===== config.mk =====
export PLATFORM = asap7
export DESIGN_NAME = simmem_write_responder
export DESIGN_NICKNAME = d
export VERILOG_FILES = /design/src/rtl/simmem_pkg.sv /design/src/rtl/simmem_addr_fifo.sv /design/src/rtl/simmem_write_responder.sv
export SDC_FILE = /design/constraint.sdc
export NUM_CORES = 1
export LEC_CHECK = 0
export BUFFER_PORTS_ARGS = -buffer_cell BUFx4_ASAP7_75t_R
export CORE_UTILIZATION = 55
export CORNER = TC
export DETAILED_ROUTE_END_ITERATION = 16
export GPL_TIMING_DRIVEN = 0
export HOLD_SLACK_MARGIN = 15.0
export PLACE_DENSITY = 0.8
export SYNTH_ARGS = -nofsm -noshare
export SYNTH_HDL_FRONTEND = slang
export SYNTH_SLANG_ARGS = --single-unit
export TNS_END_PERCENT = 10

===== constraint.sdc =====
# times in ps, capacitances in fF
create_clock -name clk_i -period 1234 [get_ports clk_i]
set_input_delay 370.2 -clock clk_i [delete_from_list [all_inputs] [get_ports clk_i]]
set_output_delay 370.2 -clock clk_i [all_outputs]
set_load 10 [all_outputs]

===== src/rtl/simmem_pkg.sv =====
// Shared types for the simmem write path: AW/W/B message layouts, response
// codes and the write-responder FSM encoding.
package simmem_pkg;

   localparam int unsigned IdWidth           = 2;
   localparam int unsigned AddrWidth         = 30;
   localparam int unsigned AxLenWidth        = 8;
   localparam int unsigned AxSizeWidth       = 3;
   localparam int unsigned AxBurstWidth      = 2;
   localparam int unsigned DataWidth         = 4;
   localparam int unsigned StrbWidth         = 4;
   localparam int unsigned WRespCodeWidth    = 2;
   localparam int unsigned WRespBeatsWidth   = 8;
   localparam int unsigned WRespPayloadWidth = WRespCodeWidth + WRespBeatsWidth;
   localparam int unsigned BeatCntWidth      = AxLenWidth + 1;

   typedef struct packed {
      logic [IdWidth-1:0]      id;
      logic [AddrWidth-1:0]    addr;
      logic [AxLenWidth-1:0]   burst_len;
      logic [AxSizeWidth-1:0]  burst_size;
      logic [AxBurstWidth-1:0] burst_type;
   } waddr_t;

   typedef struct packed {
      logic [DataWidth-1:0] data;
      logic [StrbWidth-1:0] strb;
      logic                 last;
   } wdata_t;

   typedef struct packed {
      logic [IdWidth-1:0]           id;
      logic [WRespPayloadWidth-1:0] payload;
   } wresp_t;

   // Only the fields the responder acts on are queued per pending burst.
   typedef struct packed {
      logic [IdWidth-1:0]    id;
      logic [AxLenWidth-1:0] burst_len;
   } aw_entry_t;

   typedef enum logic [WRespCodeWidth-1:0] {
      WRESP_OKAY   = 2'd0,
      WRESP_EXOKAY = 2'd1,
      WRESP_SLVERR = 2'd2,
      WRESP_DECERR = 2'd3
   } wresp_code_e;

   typedef enum logic [1:0] {
      ST_IDLE = 2'd0,
      ST_DATA = 2'd1,
      ST_RESP = 2'd2
   } wr_state_e;

   function automatic logic [WRespPayloadWidth-1:0] pack_payload(
      input logic [WRespBeatsWidth-1:0] beats_m1,
      input wresp_code_e                code
   );
      return {beats_m1, code};
   endfunction

endpackage


===== src/rtl/simmem_addr_fifo.sv =====
// Generic synchronous FIFO, power-of-two depth, first-word-fall-through head.
module simmem_addr_fifo #(
   parameter int unsigned Depth = 4,
   parameter type         T     = logic
) (
   input  logic clk_i,
   input  logic rst_ni,
   input  logic push_i,
   input  T     data_i,
   input  logic pop_i,
   output T     data_o,
   output logic full_o,
   output logic empty_o
);

   localparam int unsigned         PtrWidth = (Depth > 1) ? $clog2(Depth) : 1;
   localparam logic [PtrWidth:0]   FullCnt  = (PtrWidth+1)'(Depth);

   T                    mem_q [Depth];
   logic [PtrWidth-1:0] wr_ptr_q;
   logic [PtrWidth-1:0] rd_ptr_q;
   logic [PtrWidth:0]   count_q;
   logic                do_push;
   logic                do_pop;

   assign full_o  = (count_q == FullCnt);
   assign empty_o = (count_q == '0);
   assign do_push = push_i & ~full_o;
   assign do_pop  = pop_i & ~empty_o;
   assign data_o  = mem_q[rd_ptr_q];

   always_ff @(posedge clk_i) begin
      if (do_push) begin
         mem_q[wr_ptr_q] <= data_i;
      end
   end

   always_ff @(posedge clk_i) begin
      if (!rst_ni) begin
         wr_ptr_q <= '0;
         rd_ptr_q <= '0;
         count_q  <= '0;
      end else begin
         if (do_push) begin
            wr_ptr_q <= wr_ptr_q + PtrWidth'(1);
         end
         if (do_pop) begin
            rd_ptr_q <= rd_ptr_q + PtrWidth'(1);
         end
         if (do_push && !do_pop) begin
            count_q <= count_q + (PtrWidth+1)'(1);
         end else if (do_pop && !do_push) begin
            count_q <= count_q - (PtrWidth+1)'(1);
         end
      end
   end

endmodule


===== src/rtl/simmem_write_responder.sv =====
// AXI4 write-channel terminator: queues AW bursts, counts W beats against the
// head burst's length and returns one B response per burst.
//
// state   | meaning
// --------+--------------------------------------------------------------
// IDLE    | no pending burst, no response held; W not accepted
// DATA    | head burst open, W beats accepted and counted
// RESP    | response held on B until accepted; W stalled
module simmem_write_responder
   import simmem_pkg::*;
#(
   parameter int unsigned AddrFifoDepth = 4
) (
   input  logic   clk_i,
   input  logic   rst_ni,
   input  waddr_t waddr_i,
   input  logic   waddr_in_valid_i,
   output logic   waddr_in_ready_o,
   input  wdata_t wdata_i,
   input  logic   wdata_in_valid_i,
   output logic   wdata_in_ready_o,
   output wresp_t wresp_o,
   output logic   wresp_out_valid_o,
   input  logic   wresp_out_ready_i
);

   wr_state_e               state_q;
   wr_state_e               state_d;
   aw_entry_t               aw_entry;
   aw_entry_t               head;
   logic                    fifo_full;
   logic                    fifo_empty;
   logic                    fifo_pop;
   logic                    w_hs;
   logic                    b_hs;
   logic                    burst_done;
   logic                    last_on_time;
   logic [BeatCntWidth-1:0] beat_cnt_q;
   logic [BeatCntWidth-1:0] beat_next;
   logic [BeatCntWidth-1:0] expected;
   wresp_t                  resp_q;
   logic                    unused_fields;

   assign aw_entry = '{id: waddr_i.id, burst_len: waddr_i.burst_len};

   simmem_addr_fifo #(
      .Depth (AddrFifoDepth),
      .T     (aw_entry_t)
   ) u_addr_fifo (
      .clk_i   (clk_i),
      .rst_ni  (rst_ni),
      .push_i  (waddr_in_valid_i),
      .data_i  (aw_entry),
      .pop_i   (fifo_pop),
      .data_o  (head),
      .full_o  (fifo_full),
      .empty_o (fifo_empty)
   );

   assign waddr_in_ready_o = ~fifo_full;

   assign w_hs       = wdata_in_valid_i & wdata_in_ready_o;
   assign b_hs       = wresp_out_valid_o & wresp_out_ready_i;
   assign beat_next  = beat_cnt_q + BeatCntWidth'(1);
   assign expected   = {1'b0, head.burst_len} + BeatCntWidth'(1);
   // A missing last still closes the burst once the advertised length is reached.
   assign burst_done   = w_hs & (wdata_i.last | (beat_next == expected));
   assign last_on_time = wdata_i.last & (beat_next == expected);
   assign fifo_pop     = burst_done;

   always_ff @(posedge clk_i) begin
      if (!rst_ni) begin
         state_q <= ST_IDLE;
      end else begin
         state_q <= state_d;
      end
   end

   always_comb begin
      state_d = state_q;
      unique case (state_q)
         ST_IDLE: if (!fifo_empty) state_d = ST_DATA;
         ST_DATA: if (burst_done) state_d = ST_RESP;
         ST_RESP: if (b_hs)       state_d = fifo_empty ? ST_IDLE : ST_DATA;
         default: state_d = ST_IDLE;
      endcase
   end

   always_comb begin
      wdata_in_ready_o  = 1'b0;
      wresp_out_valid_o = 1'b0;
      unique case (state_q)
         ST_DATA: wdata_in_ready_o  = 1'b1;
         ST_RESP: wresp_out_valid_o = 1'b1;
         default: ;
      endcase
   end

   always_ff @(posedge clk_i) begin
      if (!rst_ni) begin
         beat_cnt_q <= '0;
         resp_q     <= '0;
      end else begin
         if (burst_done) begin
            beat_cnt_q     <= '0;
            resp_q.id      <= head.id;
            resp_q.payload <= pack_payload(beat_cnt_q[WRespBeatsWidth-1:0],
                                           last_on_time ? WRESP_OKAY : WRESP_SLVERR);
         end else if (w_hs) begin
            beat_cnt_q <= beat_next;
         end
      end
   end

   assign wresp_o = resp_q;

   assign unused_fields = ^{waddr_i.addr, waddr_i.burst_size, waddr_i.burst_type,
                            wdata_i.data, wdata_i.strb};

endmodule

==> run_summary.xml, run 1 <==
<?xml version="1.0" encoding="UTF-8"?>
<metrics>
  <group name="run_status">
    <metric name="status" unit="">completed</metric>
  </group>
  <group name="timing">
    <metric name="max_freq" unit="MHz">1630</metric>
    <metric name="fin_worst_hold_slack" unit="ps">61.7</metric>
    <metric name="slew-limit-headroom" unit="">0.772</metric>
    <metric name="tightest_slew" unit="ps">72.9</metric>
    <metric name="slew_violations" unit="">0</metric>
    <metric name="setup_violations" unit="">0</metric>
    <metric name="final.min_clock_period" unit="ps">613</metric>
    <metric name="fin_skew" unit="ps">7.79</metric>
    <metric name="post-route-period-util" unit="">0.497</metric>
    <metric name="rsz0062_at_grt" unit="">no</metric>
    <metric name="tns" unit="ps">0</metric>
    <metric name="number_of_endpoints_with_negative_hold_slack_in_the_final_report" unit="">0</metric>
  </group>
  <group name="detailed_routing">
    <metric name="drt_pass1_iterations" unit="">4</metric>
    <metric name="route.detailed.drc" unit="">0</metric>
    <metric name="routed_wirelength" unit="um">890</metric>
    <metric name="route.vias.total" unit="">3576</metric>
    <metric name="drt-initial-drc-count" unit="">61</metric>
    <metric name="antenna_violating_nets_post_route" unit="">0</metric>
    <metric name="avgViaCountPerCell" unit="">6.71</metric>
    <metric name="avgRoutedWirePerCell" unit="um">1.67</metric>
  </group>
  <group name="setup_path">
    <metric name="cp-endpoint" unit="">waddr_in_ready_o</metric>
    <metric name="wp_data_required" unit="ps">864</metric>
    <metric name="worst_r2r_startpoint" unit="">beat_cnt_q[2]$_SDFFE_PP0P_</metric>
    <metric name="cp_num_buf_inv" unit="">2</metric>
    <metric name="critical_path_end_type" unit="">output port</metric>
    <metric name="setup.worst_path.class" unit="">register to output port</metric>
    <metric name="r2r_end" unit="">u_addr_fifo.count_q[1]$_SDFFE_PN0P_</metric>
    <metric name="worst_setup_path_start_kind" unit="">register</metric>
    <metric name="worstSetupPathDepth" unit="">3</metric>
    <metric name="arrival" unit="ps">243</metric>
    <metric name="path_max_fanout" unit="">5</metric>
    <metric name="path_delay_family" unit="">flip-flops</metric>
    <metric name="cp_slowest_cell" unit="">DFFHQNx1_ASAP7_75t_R</metric>
    <metric name="r2r_slack" unit="ps">784</metric>
    <metric name="critPathMaxStageDelay" unit="ps">70</metric>
    <metric name="timing.critical_path.from" unit="">u_addr_fifo.count_q[0]$_SDFFE_PN0P_</metric>
    <metric name="crit_path_cell_trace" unit="">INVx1, OR3x1, BUFx4</metric>
    <metric name="worst_r2r_path_depth" unit="">10</metric>
  </group>
  <group name="clock_network">
    <metric name="cts_post_setup_buffers_inserted" unit="">0</metric>
    <metric name="cts.clk_slew.worst_paths" unit="ps">41</metric>
    <metric name="clock_latency" unit="ps">66</metric>
    <metric name="ctsResizeCount" unit="">0</metric>
    <metric name="clock_tree.htree_level_count" unit="">3</metric>
    <metric name="cts_tree" unit="">built</metric>
    <metric name="ctsRootBufferMaster" unit="">BUFx2_ASAP7_75t_R</metric>
    <metric name="max-clock-path-buffers" unit="">2</metric>
    <metric name="hold_buf_count_cts" unit="">0</metric>
    <metric name="clock-sinks" unit="">71</metric>
    <metric name="tritoncts.num_buffers" unit="">9</metric>
  </group>
  <group name="floorplanning">
    <metric name="design.core.area" unit="sq um">95.5</metric>
    <metric name="die_area" unit="sq um">141</metric>
    <metric name="die_w" unit="um">11.9</metric>
    <metric name="die_h" unit="um">11.9</metric>
    <metric name="starting_density_of_the_core" unit="">0.563</metric>
    <metric name="fp-row-count" unit="">36</metric>
    <metric name="boundaryPins" unit="">74</metric>
  </group>
  <group name="final_layout">
    <metric name="insertedDiodeCount" unit="">0</metric>
    <metric name="layout-area-overhead-vs-synth" unit="%">12.3</metric>
    <metric name="utilization_after_layout" unit="">0.632</metric>
    <metric name="finish.net_count" unit="">515</metric>
    <metric name="n_fill_cell" unit="">502</metric>
    <metric name="postLayoutCellArea" unit="sq um">60.4</metric>
    <metric name="layout-drive-gt1-share" unit="">0.351</metric>
    <metric name="total_area_of_multi_input_combinational_cells" unit="sq um">28.9</metric>
    <metric name="register_area" unit="sq um">20.7</metric>
  </group>
  <group name="place">
    <metric name="detailedPlacementHpwl" unit="um">653</metric>
    <metric name="placement.io_buffers" unit="">28</metric>
    <metric name="finalWeightedCongestion" unit="">0.539</metric>
    <metric name="placed_cell_area" unit="sq um">58.7</metric>
  </group>
  <group name="run">
    <metric name="max_cap_viol_count" unit="">0</metric>
  </group>
  <group name="synth">
    <metric name="syn_inst" unit="">417</metric>
    <metric name="synth_area" unit="sq um">53.8</metric>
    <metric name="synth_cell_type_count" unit="">35</metric>
    <metric name="yosysWarnings" unit="">1</metric>
    <metric name="synth-seq-cells" unit="">71</metric>
    <metric name="post_synth_net_total" unit="">476</metric>
    <metric name="synth.avg_cell_area" unit="sq um">0.129</metric>
    <metric name="synth_seq_area_share" unit="">0.385</metric>
  </group>
  <group name="hold_path">
    <metric name="hold_path_startpoint" unit="">u_addr_fifo.rd_ptr_q[1]$_SDFFE_PN0P_</metric>
    <metric name="min_path_type" unit="">register to register</metric>
    <metric name="number_of_instances_on_the_worst_hold_path" unit="">2</metric>
  </group>
  <group name="grt">
    <metric name="grt_start_max_net_pins" unit="">14</metric>
    <metric name="grt_pass1_wl" unit="mm">1.49</metric>
    <metric name="overflow" unit="">0</metric>
    <metric name="grt_pass1_vias" unit="">3326</metric>
    <metric name="grt_use_total" unit="">0.0822</metric>
  </group>
  <group name="power_and_ir_drop">
    <metric name="power_density" unit="nW/um^2">3340</metric>
    <metric name="power.total" unit="uW">202</metric>
    <metric name="vdd_drop_max" unit="mV">1.14</metric>
    <metric name="power.static_leakage" unit="nW">54.9</metric>
  </group>
</metrics>
==> per-layer routing <==
layer / global-route usage / share of wire / wire length (um) / vias to the layer above
M1: - / - / - / 1487
M2: 0.180 / 0.39 / 349 / 1916
M3: 0.173 / 0.51 / 451 / 150
M4: 0.0228 / 0.076 / 68 / 23
M5: 0.0234 / 0.022 / 20 / 0
M6: 0 / 0 / 0 / 0
M7: 0 / 0 / 0 / -
==> power breakdown <==
part / switching, mW / internal (mW)
Sequential: 0.0102 / 0.0905
Clock: 0.0264 / 0.0184
Combinational: 0.0263 / 0.0300
Total: 0.0629 / 0.139
==> layout make-up <==
class,instances,share of cell area
plain buffers,26,0.0406
clock buffers,11,0.0193
clock inverters,5,0.00773
inverters,39,0.0285
multi-input cells,280,0.478
flip-flops and latches,71,0.343
well taps,72,0.0348
tie cells,1,0.000724
repair buffers,28,0.0473
==> registers in the layout, indices dropped and copies added, names as in the netlist, named ones only <==
signal	count
state_q	2
u_addr_fifo.wr_ptr_q	2
beat_cnt_q	9
u_addr_fifo.mem_q	40
u_addr_fifo.rd_ptr_q	2
u_addr_fifo.count_q	3
wresp_o	11
==> how the worst min path moves through the flow <==
stage and to:
2_1_floorplan register, 3_3_place_gp u_addr_fifo.rd_ptr_q[1]$_SDFFE_PN0P_, 3_5_place_dp u_addr_fifo.rd_ptr_q[1]$_SDFFE_PN0P_, 4_1_cts register
5_1_grt register, 6_report register
==> layout by cell type (no fill, tap or decap), types with 2 or more instances in the layout <==
master and n:
AO21x1_ASAP7_75t_R 48, AOI211x1_ASAP7_75t_R 3, OAI21x1_ASAP7_75t_R 10, AO211x2_ASAP7_75t_R 5, OR3x1_ASAP7_75t_R 12, BUFx2_ASAP7_75t_R 28, OR2x2_ASAP7_75t_R 13, XNOR2x2_ASAP7_75t_R 10
INVx5_ASAP7_75t_R 2, AOI21x1_ASAP7_75t_R 3, NAND2x1_ASAP7_75t_R 34, AND2x2_ASAP7_75t_R 11, AND5x1_ASAP7_75t_R 2, BUFx4_ASAP7_75t_R 28, NOR2x1_ASAP7_75t_R 49, NOR3x1_ASAP7_75t_R 3
DFFHQNx1_ASAP7_75t_R 71, OR4x1_ASAP7_75t_R 5, AND3x1_ASAP7_75t_R 15, INVx1_ASAP7_75t_R 38, OAI22x1_ASAP7_75t_R 2, OA21x2_ASAP7_75t_R 10, BUFx6f_ASAP7_75t_R 4, INVx3_ASAP7_75t_R 2
XOR2x2_ASAP7_75t_R 3, BUFx3_ASAP7_75t_R 2, OA211x2_ASAP7_75t_R 35
==> through the flow <==
| step | instances | setup WS, ps |
|---|---|---|
| 6_report | 533 | 621 |
| 2_1_floorplan | 417 | 665 |
| 4_1_cts | 533 | 619 |
| 5_1_grt | 533 | 609 |
| 3_3_place_gp | 517 | 629 |
| 3_5_place_dp | 517 | 628 |
==> worst reg2reg max path: cells and delay by family (launching register included) <==
family | cells | stage delay (ps)
AND/OR/NAND/NOR | 5 | 208
flip-flops | 1 | 80
XOR/XNOR | 2 | 72
AO/OA/AOI/OAI | 2 | 50
buffers and inverters | 1 | 29
==> logic make-up after synthesis <==
family	share of synthesized area
simple gates	0.247
compound gates	0.250
flops	0.385
buf+inv	0.0775
xor+xnor	0.0388
other cells	0.000813
==> synthesized netlist by cell type, drive strengths merged <==
library cell	instances	area share
AND5	2	0.0043
OA21	10	0.019
BUF	26	0.046
INV	39	0.032
AO21	48	0.078
NOR3	3	0.0089
AND3	15	0.024
NAND2	34	0.055
OR5	1	0.0022
TIELO	1	0.00081
OA222	1	0.0033
OR4	5	0.0095
OR2	13	0.021
OAI22	2	0.0054
AND2	12	0.021
OA22	1	0.0027
AO22	1	0.0024
NOR2	49	0.080
XOR2	3	0.0089
DFFHQN	71	0.38
AND4	1	0.0019
AOI211	3	0.0098
XNOR2	10	0.030
OA31	1	0.0041
OAI21	10	0.022
OR3	12	0.020
OA211	35	0.076
AO211	5	0.022
AOI21	3	0.0065
Power figures use the tool's default switching activity.
==> run 2, diff against run 1 <==
- ABC_AREA: default -> 1
- CORE_UTILIZATION: 55 -> 52
- PLACE_DENSITY: 0.8 -> 0.78
- clock period: 1234 -> 557 ps (I/O delays scaled with it)
==> run_summary.xml, run 2 <==
<?xml version="1.0" encoding="UTF-8"?>
<metrics>
  <group name="synth">
    <metric name="yosysTopAreaCellShare" unit="">0.341</metric>
    <metric name="post_synth_net_total" unit="">539</metric>
    <metric name="synth_comb_area_leader" unit="">simple AND/OR/NAND/NOR gates</metric>
    <metric name="synthXorXnorAreaFrac" unit="">0.0348</metric>
    <metric name="async_s_r_ff_share_synth" unit="">0</metric>
    <metric name="synth_area_leader_cell" unit="">DFFHQNx1_ASAP7_75t_R</metric>
    <metric name="synth_seq_area_share" unit="">0.341</metric>
    <metric name="synth-seq-cells" unit="">71</metric>
    <metric name="yosysWarnings" unit="">1</metric>
    <metric name="ys_top_cells_by_area" unit="">DFFHQNx1_ASAP7_75t_R 34%, NOR2x1_ASAP7_75t_R 9.8%, OAI21x1_ASAP7_75t_R 6.7%</metric>
    <metric name="synth_top_flop_cell" unit="">DFFHQNx1_ASAP7_75t_R</metric>
    <metric name="synth.avg_cell_area" unit="sq um">0.126</metric>
    <metric name="yosys.area_share.adder" unit="">0</metric>
    <metric name="syn_inst" unit="">480</metric>
    <metric name="synth_cell_type_count" unit="">32</metric>
    <metric name="synthMostInstantiatedCell" unit="">DFFHQNx1_ASAP7_75t_R</metric>
    <metric name="ys_top_cells_by_count" unit="">71 x DFFHQNx1_ASAP7_75t_R, 68 x NOR2x1_ASAP7_75t_R, 57 x INVx1_ASAP7_75t_R, 43 x AO21x1_ASAP7_75t_R, 36 x NAND2x1_ASAP7_75t_R</metric>
    <metric name="synth_area" unit="sq um">60.7</metric>
    <metric name="synth_compound_area_frac" unit="">0.262</metric>
    <metric name="synth_simple_gate_area_frac" unit="">0.284</metric>
  </group>
  <group name="setup_path">
    <metric name="path_max_fanout" unit="">10</metric>
    <metric name="critical_path_end_type" unit="">register</metric>
    <metric name="cp_slowest_cell" unit="">DFFHQNx1_ASAP7_75t_R</metric>
    <metric name="path_delay_family" unit="">simple AND/OR/NAND/NOR gates</metric>
    <metric name="wp_data_required" unit="ps">616</metric>
    <metric name="setup.worst_path.class" unit="">register to register</metric>
    <metric name="arrival" unit="ps">553</metric>
    <metric name="critPathMaxStageDelay" unit="ps">74</metric>
    <metric name="cp_num_buf_inv" unit="">3</metric>
    <metric name="crit_path_frequent_cell" unit="">NOR2x1_ASAP7_75t_R</metric>
    <metric name="worst_setup_path_start_kind" unit="">register</metric>
    <metric name="crit_path_cell_trace" unit="">INVx2, OAI21x1, NOR2x1, NOR2x1, NAND2x2, INVx3, NAND2x2, OAI21x1, AOI21x1, NOR2x1, NOR2x1, NAND2x1, AOI21x1, NOR2x1, BUFx3, OA211x2</metric>
  </group>
  <group name="grt">
    <metric name="grt_start_max_net_pins" unit="">13</metric>
    <metric name="grt_pass1_vias" unit="">3831</metric>
    <metric name="overflow" unit="">0</metric>
    <metric name="grt_use_total" unit="">0.0822</metric>
    <metric name="grt_pass1_wl" unit="mm">1.74</metric>
  </group>
  <group name="floorplanning">
    <metric name="starting_density_of_the_core" unit="">0.537</metric>
    <metric name="die_w" unit="um">12.8</metric>
    <metric name="design.core.area" unit="sq um">113</metric>
    <metric name="fp-row-count" unit="">39</metric>
    <metric name="boundaryPins" unit="">74</metric>
    <metric name="die_area" unit="sq um">164</metric>
    <metric name="die_h" unit="um">12.8</metric>
  </group>
  <group name="detailed_routing">
    <metric name="route.vias.total" unit="">3941</metric>
    <metric name="drt_pass1_iterations" unit="">4</metric>
    <metric name="avgViaCountPerCell" unit="">6.54</metric>
    <metric name="avgRoutedWirePerCell" unit="um">1.72</metric>
    <metric name="routed_wirelength" unit="mm">1.04</metric>
    <metric name="wl_m4" unit="um">61</metric>
    <metric name="drt-initial-drc-count" unit="">47</metric>
    <metric name="routedLengthm2" unit="um">424</metric>
    <metric name="route.detailed.drc" unit="">0</metric>
    <metric name="antenna_violating_nets_post_route" unit="">0</metric>
    <metric name="routed-wl-m3" unit="um">522</metric>
  </group>
  <group name="clock_network">
    <metric name="ctsResizeCount" unit="">0</metric>
    <metric name="tritoncts.num_buffers" unit="">9</metric>
    <metric name="clock_tree.htree_level_count" unit="">3</metric>
    <metric name="cts.clk_slew.worst_paths" unit="ps">23</metric>
    <metric name="clock-sinks" unit="">71</metric>
    <metric name="hold_buf_count_cts" unit="">0</metric>
    <metric name="max-clock-path-buffers" unit="">2</metric>
    <metric name="clock_latency" unit="ps">64</metric>
    <metric name="cts_tree" unit="">built</metric>
    <metric name="cts_post_setup_buffers_inserted" unit="">0</metric>
    <metric name="ctsRootBufferMaster" unit="">BUFx4_ASAP7_75t_R</metric>
  </group>
  <group name="run_status">
    <metric name="status" unit="">completed</metric>
  </group>
  <group name="timing">
    <metric name="slew-limit-headroom" unit="">0.759</metric>
    <metric name="number_of_endpoints_with_negative_hold_slack_in_the_final_report" unit="">0</metric>
    <metric name="tightest_slew" unit="ps">77.3</metric>
    <metric name="tns" unit="ps">0</metric>
    <metric name="rsz0062_at_grt" unit="">no</metric>
    <metric name="slew_violations" unit="">0</metric>
    <metric name="max_freq" unit="MHz">2030</metric>
    <metric name="post-route-period-util" unit="">0.886</metric>
    <metric name="setup_violations" unit="">0</metric>
    <metric name="fin_skew" unit="ps">4.04</metric>
    <metric name="timing.final.ws_setup" unit="ps">63.3</metric>
    <metric name="final.min_clock_period" unit="ps">494</metric>
  </group>
  <group name="hold_path">
    <metric name="min_path_type" unit="">register to register</metric>
  </group>
  <group name="place">
    <metric name="post-place-ws" unit="ps">63.8</metric>
    <metric name="placed_cell_area" unit="sq um">65.9</metric>
    <metric name="placement.io_buffers" unit="">29</metric>
    <metric name="finalWeightedCongestion" unit="">0.536</metric>
    <metric name="dp.cells" unit="">587</metric>
    <metric name="detailedPlacementHpwl" unit="um">805</metric>
  </group>
  <group name="final_layout">
    <metric name="utilization_after_layout" unit="">0.606</metric>
    <metric name="finish.net_count" unit="">579</metric>
    <metric name="insertedDiodeCount" unit="">0</metric>
    <metric name="top_register" unit="">u_addr_fifo.mem_q</metric>
    <metric name="total_area_of_multi_input_combinational_cells" unit="sq um">35.3</metric>
    <metric name="layout-drive-gt1-share" unit="">0.286</metric>
    <metric name="register_area" unit="sq um">20.7</metric>
    <metric name="n_fill_cell" unit="">599</metric>
    <metric name="largest_register_ff_count" unit="">40</metric>
    <metric name="layoutNonFillerInstCount" unit="">603</metric>
    <metric name="postLayoutCellArea" unit="sq um">68.5</metric>
    <metric name="final_common_cell" unit="">DFFHQNx1_ASAP7_75t_R</metric>
    <metric name="layout-area-overhead-vs-synth" unit="%">12.9</metric>
    <metric name="layout.cells.most_common_list" unit="">71 x DFFHQNx1_ASAP7_75t_R, 68 x NOR2x1_ASAP7_75t_R, 57 x INVx1_ASAP7_75t_R, 43 x AO21x1_ASAP7_75t_R, 38 x BUFx4_ASAP7_75t_R</metric>
  </group>
  <group name="run">
    <metric name="max_cap_viol_count" unit="">0</metric>
  </group>
  <group name="power_and_ir_drop">
    <metric name="power.static_leakage" unit="nW">60.7</metric>
    <metric name="power_density" unit="nW/um^2">7650</metric>
    <metric name="vdd_drop_max" unit="mV">2.72</metric>
  </group>
</metrics>
==> run 2: cell types whose count changed after synthesis, sizes merged, moves of 7 or more <==
cell	delta
INV	+22
OR2	-13
BUF	-7
NOR2	+30
OA211	-26
OR3	-7
OA21	+24
OAI21	+25
NAND2	+8
XOR2	+10
AOI21	+18
XNOR2	-10
NAND3	+14
==> run 2: report_power, final <==
part / internal, mW / switching, mW / leakage [nW] / total [mW]
clock: 0.0909 / 0.0551 / 3.64 / 0.146
combinational: 0.0706 / 0.0889 / 41.1 / 0.159
sequential: 0.197 / 0.0216 / 16.0 / 0.219
==> run 2: cells by family (layout without fill, tap and decap cells) <==
| family | count (synthesis) | after routing |
|---|---|---|
| other cells | 1 | 1 |
| xor+xnor | 13 | 13 |
| compound gates | 150 | 150 |
| simple gates | 165 | 165 |
| buf+inv | 80 | 125 |
| flops | 71 | 71 |
==> run 2: worst min-delay path, delay by kind of cell (launching register included) <==
| kind | cells | cell delay (ps) |
|---|---|---|
| flops | 1 | 50 |
| compound gates | 1 | 19 |
| buf+inv | 1 | 10 |
==> run 2: path summary, 6_finish.rpt <==
kind	from	endpoint	slack [ps]	depth (start not counted)
worst max-delay path	register	beat_cnt_q[5]$_SDFFE_PP0P_	63	16
worst min-delay path	wresp_o[10]$_SDFFE_PN0P_	wresp_o[10]$_SDFFE_PN0P_	64	2
worst max register to register	register	beat_cnt_q[5]$_SDFFE_PP0P_	63	16
worst min register to register	wresp_o[10]$_SDFFE_PN0P_	wresp_o[10]$_SDFFE_PN0P_	64	2
==> run 2: cell type report <==
cell class	count	share of cell area
Clock inverter	1	0.00106
Inverter	61	0.0413
Sequential cell	71	0.302
Buffer	19	0.0270
Tie cell	1	0.000638
Tap cell	78	0.0332
Multi-Input combinational cell	328	0.515
Clock buffer	15	0.0368
Timing Repair Buffer	29	0.0432
==> run 2: layer usage <==
layer / track usage / vias up / part of all wire
M7: 0 / - / 0
M1: - / 1640 / -
M6: 0 / 0 / 0
M2: 0.183 / 2130 / 0.41
M5: 0.0268 / 0 / 0.030
M4: 0.0231 / 33 / 0.059
M3: 0.167 / 138 / 0.50
==> run 2: per-stage QoR <==
stage	power, mW	hold slack, ps
floorplan	0.365	63.4
global placement	0.382	64.8
detailed placement	0.385	63.8
CTS	0.526	64.2
global route	0.540	66.7
finish	0.524	64.0
==> run 3, diff against run 2 <==
- ABC_AREA: 1 -> default
- CORE_UTILIZATION: 52 -> 45
- PLACE_DENSITY: 0.78 -> 0.7
- SKIP_CTS_REPAIR_TIMING: default -> 1
==> run_summary.xml, run 3 (synthesis results as in run 1) <==
<?xml version="1.0" encoding="UTF-8"?>
<metrics>
  <group name="run">
    <metric name="max_cap_viol_count" unit="">0</metric>
  </group>
  <group name="timing">
    <metric name="final.min_clock_period" unit="ps">445</metric>
    <metric name="rsz0062_at_grt" unit="">no</metric>
    <metric name="post-route-period-util" unit="">0.799</metric>
    <metric name="setup_violations" unit="">0</metric>
    <metric name="tightest_slew" unit="ps">73.1</metric>
    <metric name="tns" unit="ps">0</metric>
    <metric name="slew_violations" unit="">0</metric>
    <metric name="slew-limit-headroom" unit="">0.772</metric>
    <metric name="number_of_endpoints_with_negative_hold_slack_in_the_final_report" unit="">0</metric>
    <metric name="fin_skew" unit="ps">5.44</metric>
    <metric name="max_freq" unit="MHz">2250</metric>
  </group>
  <group name="clock_network">
    <metric name="cts.clk_slew.worst_paths" unit="ps">25</metric>
    <metric name="max-clock-path-buffers" unit="">2</metric>
    <metric name="ctsRootBufferMaster" unit="">BUFx4_ASAP7_75t_R</metric>
    <metric name="cts_tree" unit="">built</metric>
    <metric name="clock-sinks" unit="">71</metric>
    <metric name="clock_tree.htree_level_count" unit="">3</metric>
    <metric name="tritoncts.num_buffers" unit="">9</metric>
    <metric name="clock_latency" unit="ps">66</metric>
  </group>
  <group name="final_layout">
    <metric name="finish.net_count" unit="">515</metric>
    <metric name="layout-area-overhead-vs-synth" unit="%">13.5</metric>
    <metric name="largest_register_ff_count" unit="">40</metric>
    <metric name="final_common_cell" unit="">DFFHQNx1_ASAP7_75t_R</metric>
    <metric name="utilization_after_layout" unit="">0.521</metric>
    <metric name="top_register" unit="">u_addr_fifo.mem_q</metric>
    <metric name="insertedDiodeCount" unit="">0</metric>
    <metric name="layout.cells.most_common_list" unit="">71 x DFFHQNx1_ASAP7_75t_R, 49 x NOR2x1_ASAP7_75t_R, 48 x AO21x1_ASAP7_75t_R, 38 x INVx1_ASAP7_75t_R, 37 x BUFx4_ASAP7_75t_R</metric>
    <metric name="layout-drive-gt1-share" unit="">0.351</metric>
    <metric name="postLayoutCellArea" unit="sq um">61.0</metric>
  </group>
  <group name="detailed_routing">
    <metric name="avgRoutedWirePerCell" unit="um">1.74</metric>
    <metric name="route.vias.total" unit="">3604</metric>
    <metric name="drt-initial-drc-count" unit="">54</metric>
    <metric name="routed_wirelength" unit="um">940</metric>
    <metric name="avgViaCountPerCell" unit="">6.66</metric>
    <metric name="antenna_violating_nets_post_route" unit="">0</metric>
    <metric name="drt_pass1_iterations" unit="">3</metric>
    <metric name="route.detailed.drc" unit="">0</metric>
  </group>
  <group name="setup_path">
    <metric name="cp_num_buf_inv" unit="">1</metric>
    <metric name="crit_path_cell_trace" unit="">OR5x1, NOR3x1, NOR2x1, XOR2x2, XNOR2x2, OR4x1, OAI21x1, BUFx6f, AND4x1, AO211x2</metric>
    <metric name="wp_data_required" unit="ps">610</metric>
    <metric name="critical_path_end_type" unit="">register</metric>
    <metric name="cp_slowest_cell" unit="">DFFHQNx1_ASAP7_75t_R</metric>
    <metric name="path_delay_family" unit="">simple AND/OR/NAND/NOR gates</metric>
    <metric name="critPathMaxStageDelay" unit="ps">75</metric>
    <metric name="setup.worst_path.class" unit="">register to register</metric>
    <metric name="path_max_fanout" unit="">10</metric>
    <metric name="r2r_slack" unit="ps">112</metric>
    <metric name="arrival" unit="ps">498</metric>
    <metric name="worst_setup_path_start_kind" unit="">register</metric>
  </group>
  <group name="floorplanning">
    <metric name="boundaryPins" unit="">74</metric>
    <metric name="die_w" unit="um">12.9</metric>
    <metric name="starting_density_of_the_core" unit="">0.459</metric>
    <metric name="die_h" unit="um">12.9</metric>
    <metric name="die_area" unit="sq um">167</metric>
    <metric name="fp-row-count" unit="">40</metric>
    <metric name="design.core.area" unit="sq um">117</metric>
  </group>
  <group name="place">
    <metric name="placement.io_buffers" unit="">28</metric>
    <metric name="finalWeightedCongestion" unit="">0.529</metric>
    <metric name="detailedPlacementHpwl" unit="um">675</metric>
    <metric name="placed_cell_area" unit="sq um">59.0</metric>
  </group>
  <group name="power_and_ir_drop">
    <metric name="p_int" unit="uW">332</metric>
    <metric name="part_of_the_power_in_combinational_logic" unit="">0.266</metric>
    <metric name="vdd_drop_max" unit="mV">3.76</metric>
    <metric name="sequential_cell_fraction_of_total_power" unit="">0.476</metric>
    <metric name="power.share.clock" unit="">0.258</metric>
    <metric name="p_sw_frac" unit="">0.293</metric>
    <metric name="total_switching_power" unit="uW">137</metric>
    <metric name="power.total" unit="uW">470</metric>
    <metric name="power_density" unit="nW/um^2">7700</metric>
    <metric name="power.static_leakage" unit="nW">55.6</metric>
  </group>
  <group name="grt">
    <metric name="overflow" unit="">0</metric>
    <metric name="grt_start_max_net_pins" unit="">13</metric>
    <metric name="grt_use_total" unit="">0.0728</metric>
    <metric name="grt_pass1_vias" unit="">3215</metric>
    <metric name="grt_pass1_wl" unit="mm">1.53</metric>
  </group>
  <group name="run_status">
    <metric name="status" unit="">completed</metric>
  </group>
  <group name="hold_path">
    <metric name="min_path_type" unit="">register to register</metric>
  </group>
</metrics>
-- run 3: power by group through the flow --
stage / registers, mW / clock network [mW] / logic, mW
after global placement: 0.230 / 0 / 0.124
after global routing: 0.226 / 0.126 / 0.131
final: 0.224 / 0.121 / 0.125
after floorplan: 0.228 / 0 / 0.109
after detailed placement: 0.230 / 0 / 0.125
after CTS: 0.224 / 0.122 / 0.125
-- run 3: per-stage QoR --
stage	std cells	hold WS, ps	worst slack (ps)
2_1_floorplan	417	65.9	136
3_3_place_gp	525	67.5	110
3_5_place_dp	525	68.3	109
4_1_cts	541	63.9	110
5_1_grt	541	66.3	97.9
6_report	541	63.2	112
-- run 3: layout make-up --
class	instances	area, sq um
fillers	656	56.2
multi-input cells	280	28.9
flip-flops and latches	71	20.7
repair buffers	28	2.86
plain buffers	26	2.45
well taps	80	2.33
clock buffers	14	1.87
inverters	39	1.72
clock inverters	2	0.204
tie cells	1	0.0437
-- run 3: worst reg2reg max path, stage delays in order (launching register included) --
cell                  delay (ps)
DFFHQNx1_ASAP7_75t_R          75
OR5x1_ASAP7_75t_R             70
NOR3x1_ASAP7_75t_R            35
NOR2x1_ASAP7_75t_R            22
XOR2x2_ASAP7_75t_R            37
XNOR2x2_ASAP7_75t_R           34
OR4x1_ASAP7_75t_R             48
OAI21x1_ASAP7_75t_R           27
BUFx6f_ASAP7_75t_R            29
AND4x1_ASAP7_75t_R            34
AO211x2_ASAP7_75t_R           23
-- run 3: routing by layer --
layer	global-route usage	part of all wire	routed length, um
M7	0	0	0
M6	0	0	0
M5	0.0194	0.018	17
M4	0.0308	0.087	82
M3	0.140	0.48	448
M2	0.167	0.42	392
-- run 3: path summary, 6_finish.rpt --
path / startpoint / to / cells after the start
max: beat_cnt_q[2]$_SDFFE_PP0P_ / u_addr_fifo.count_q[1]$_SDFFE_PN0P_ / 10
min: u_addr_fifo.rd_ptr_q[1]$_SDFFE_PN0P_ / register / 2
max reg2reg: beat_cnt_q[2]$_SDFFE_PP0P_ / u_addr_fifo.count_q[1]$_SDFFE_PN0P_ / 10
min reg2reg: u_addr_fifo.rd_ptr_q[1]$_SDFFE_PN0P_ / register / 2
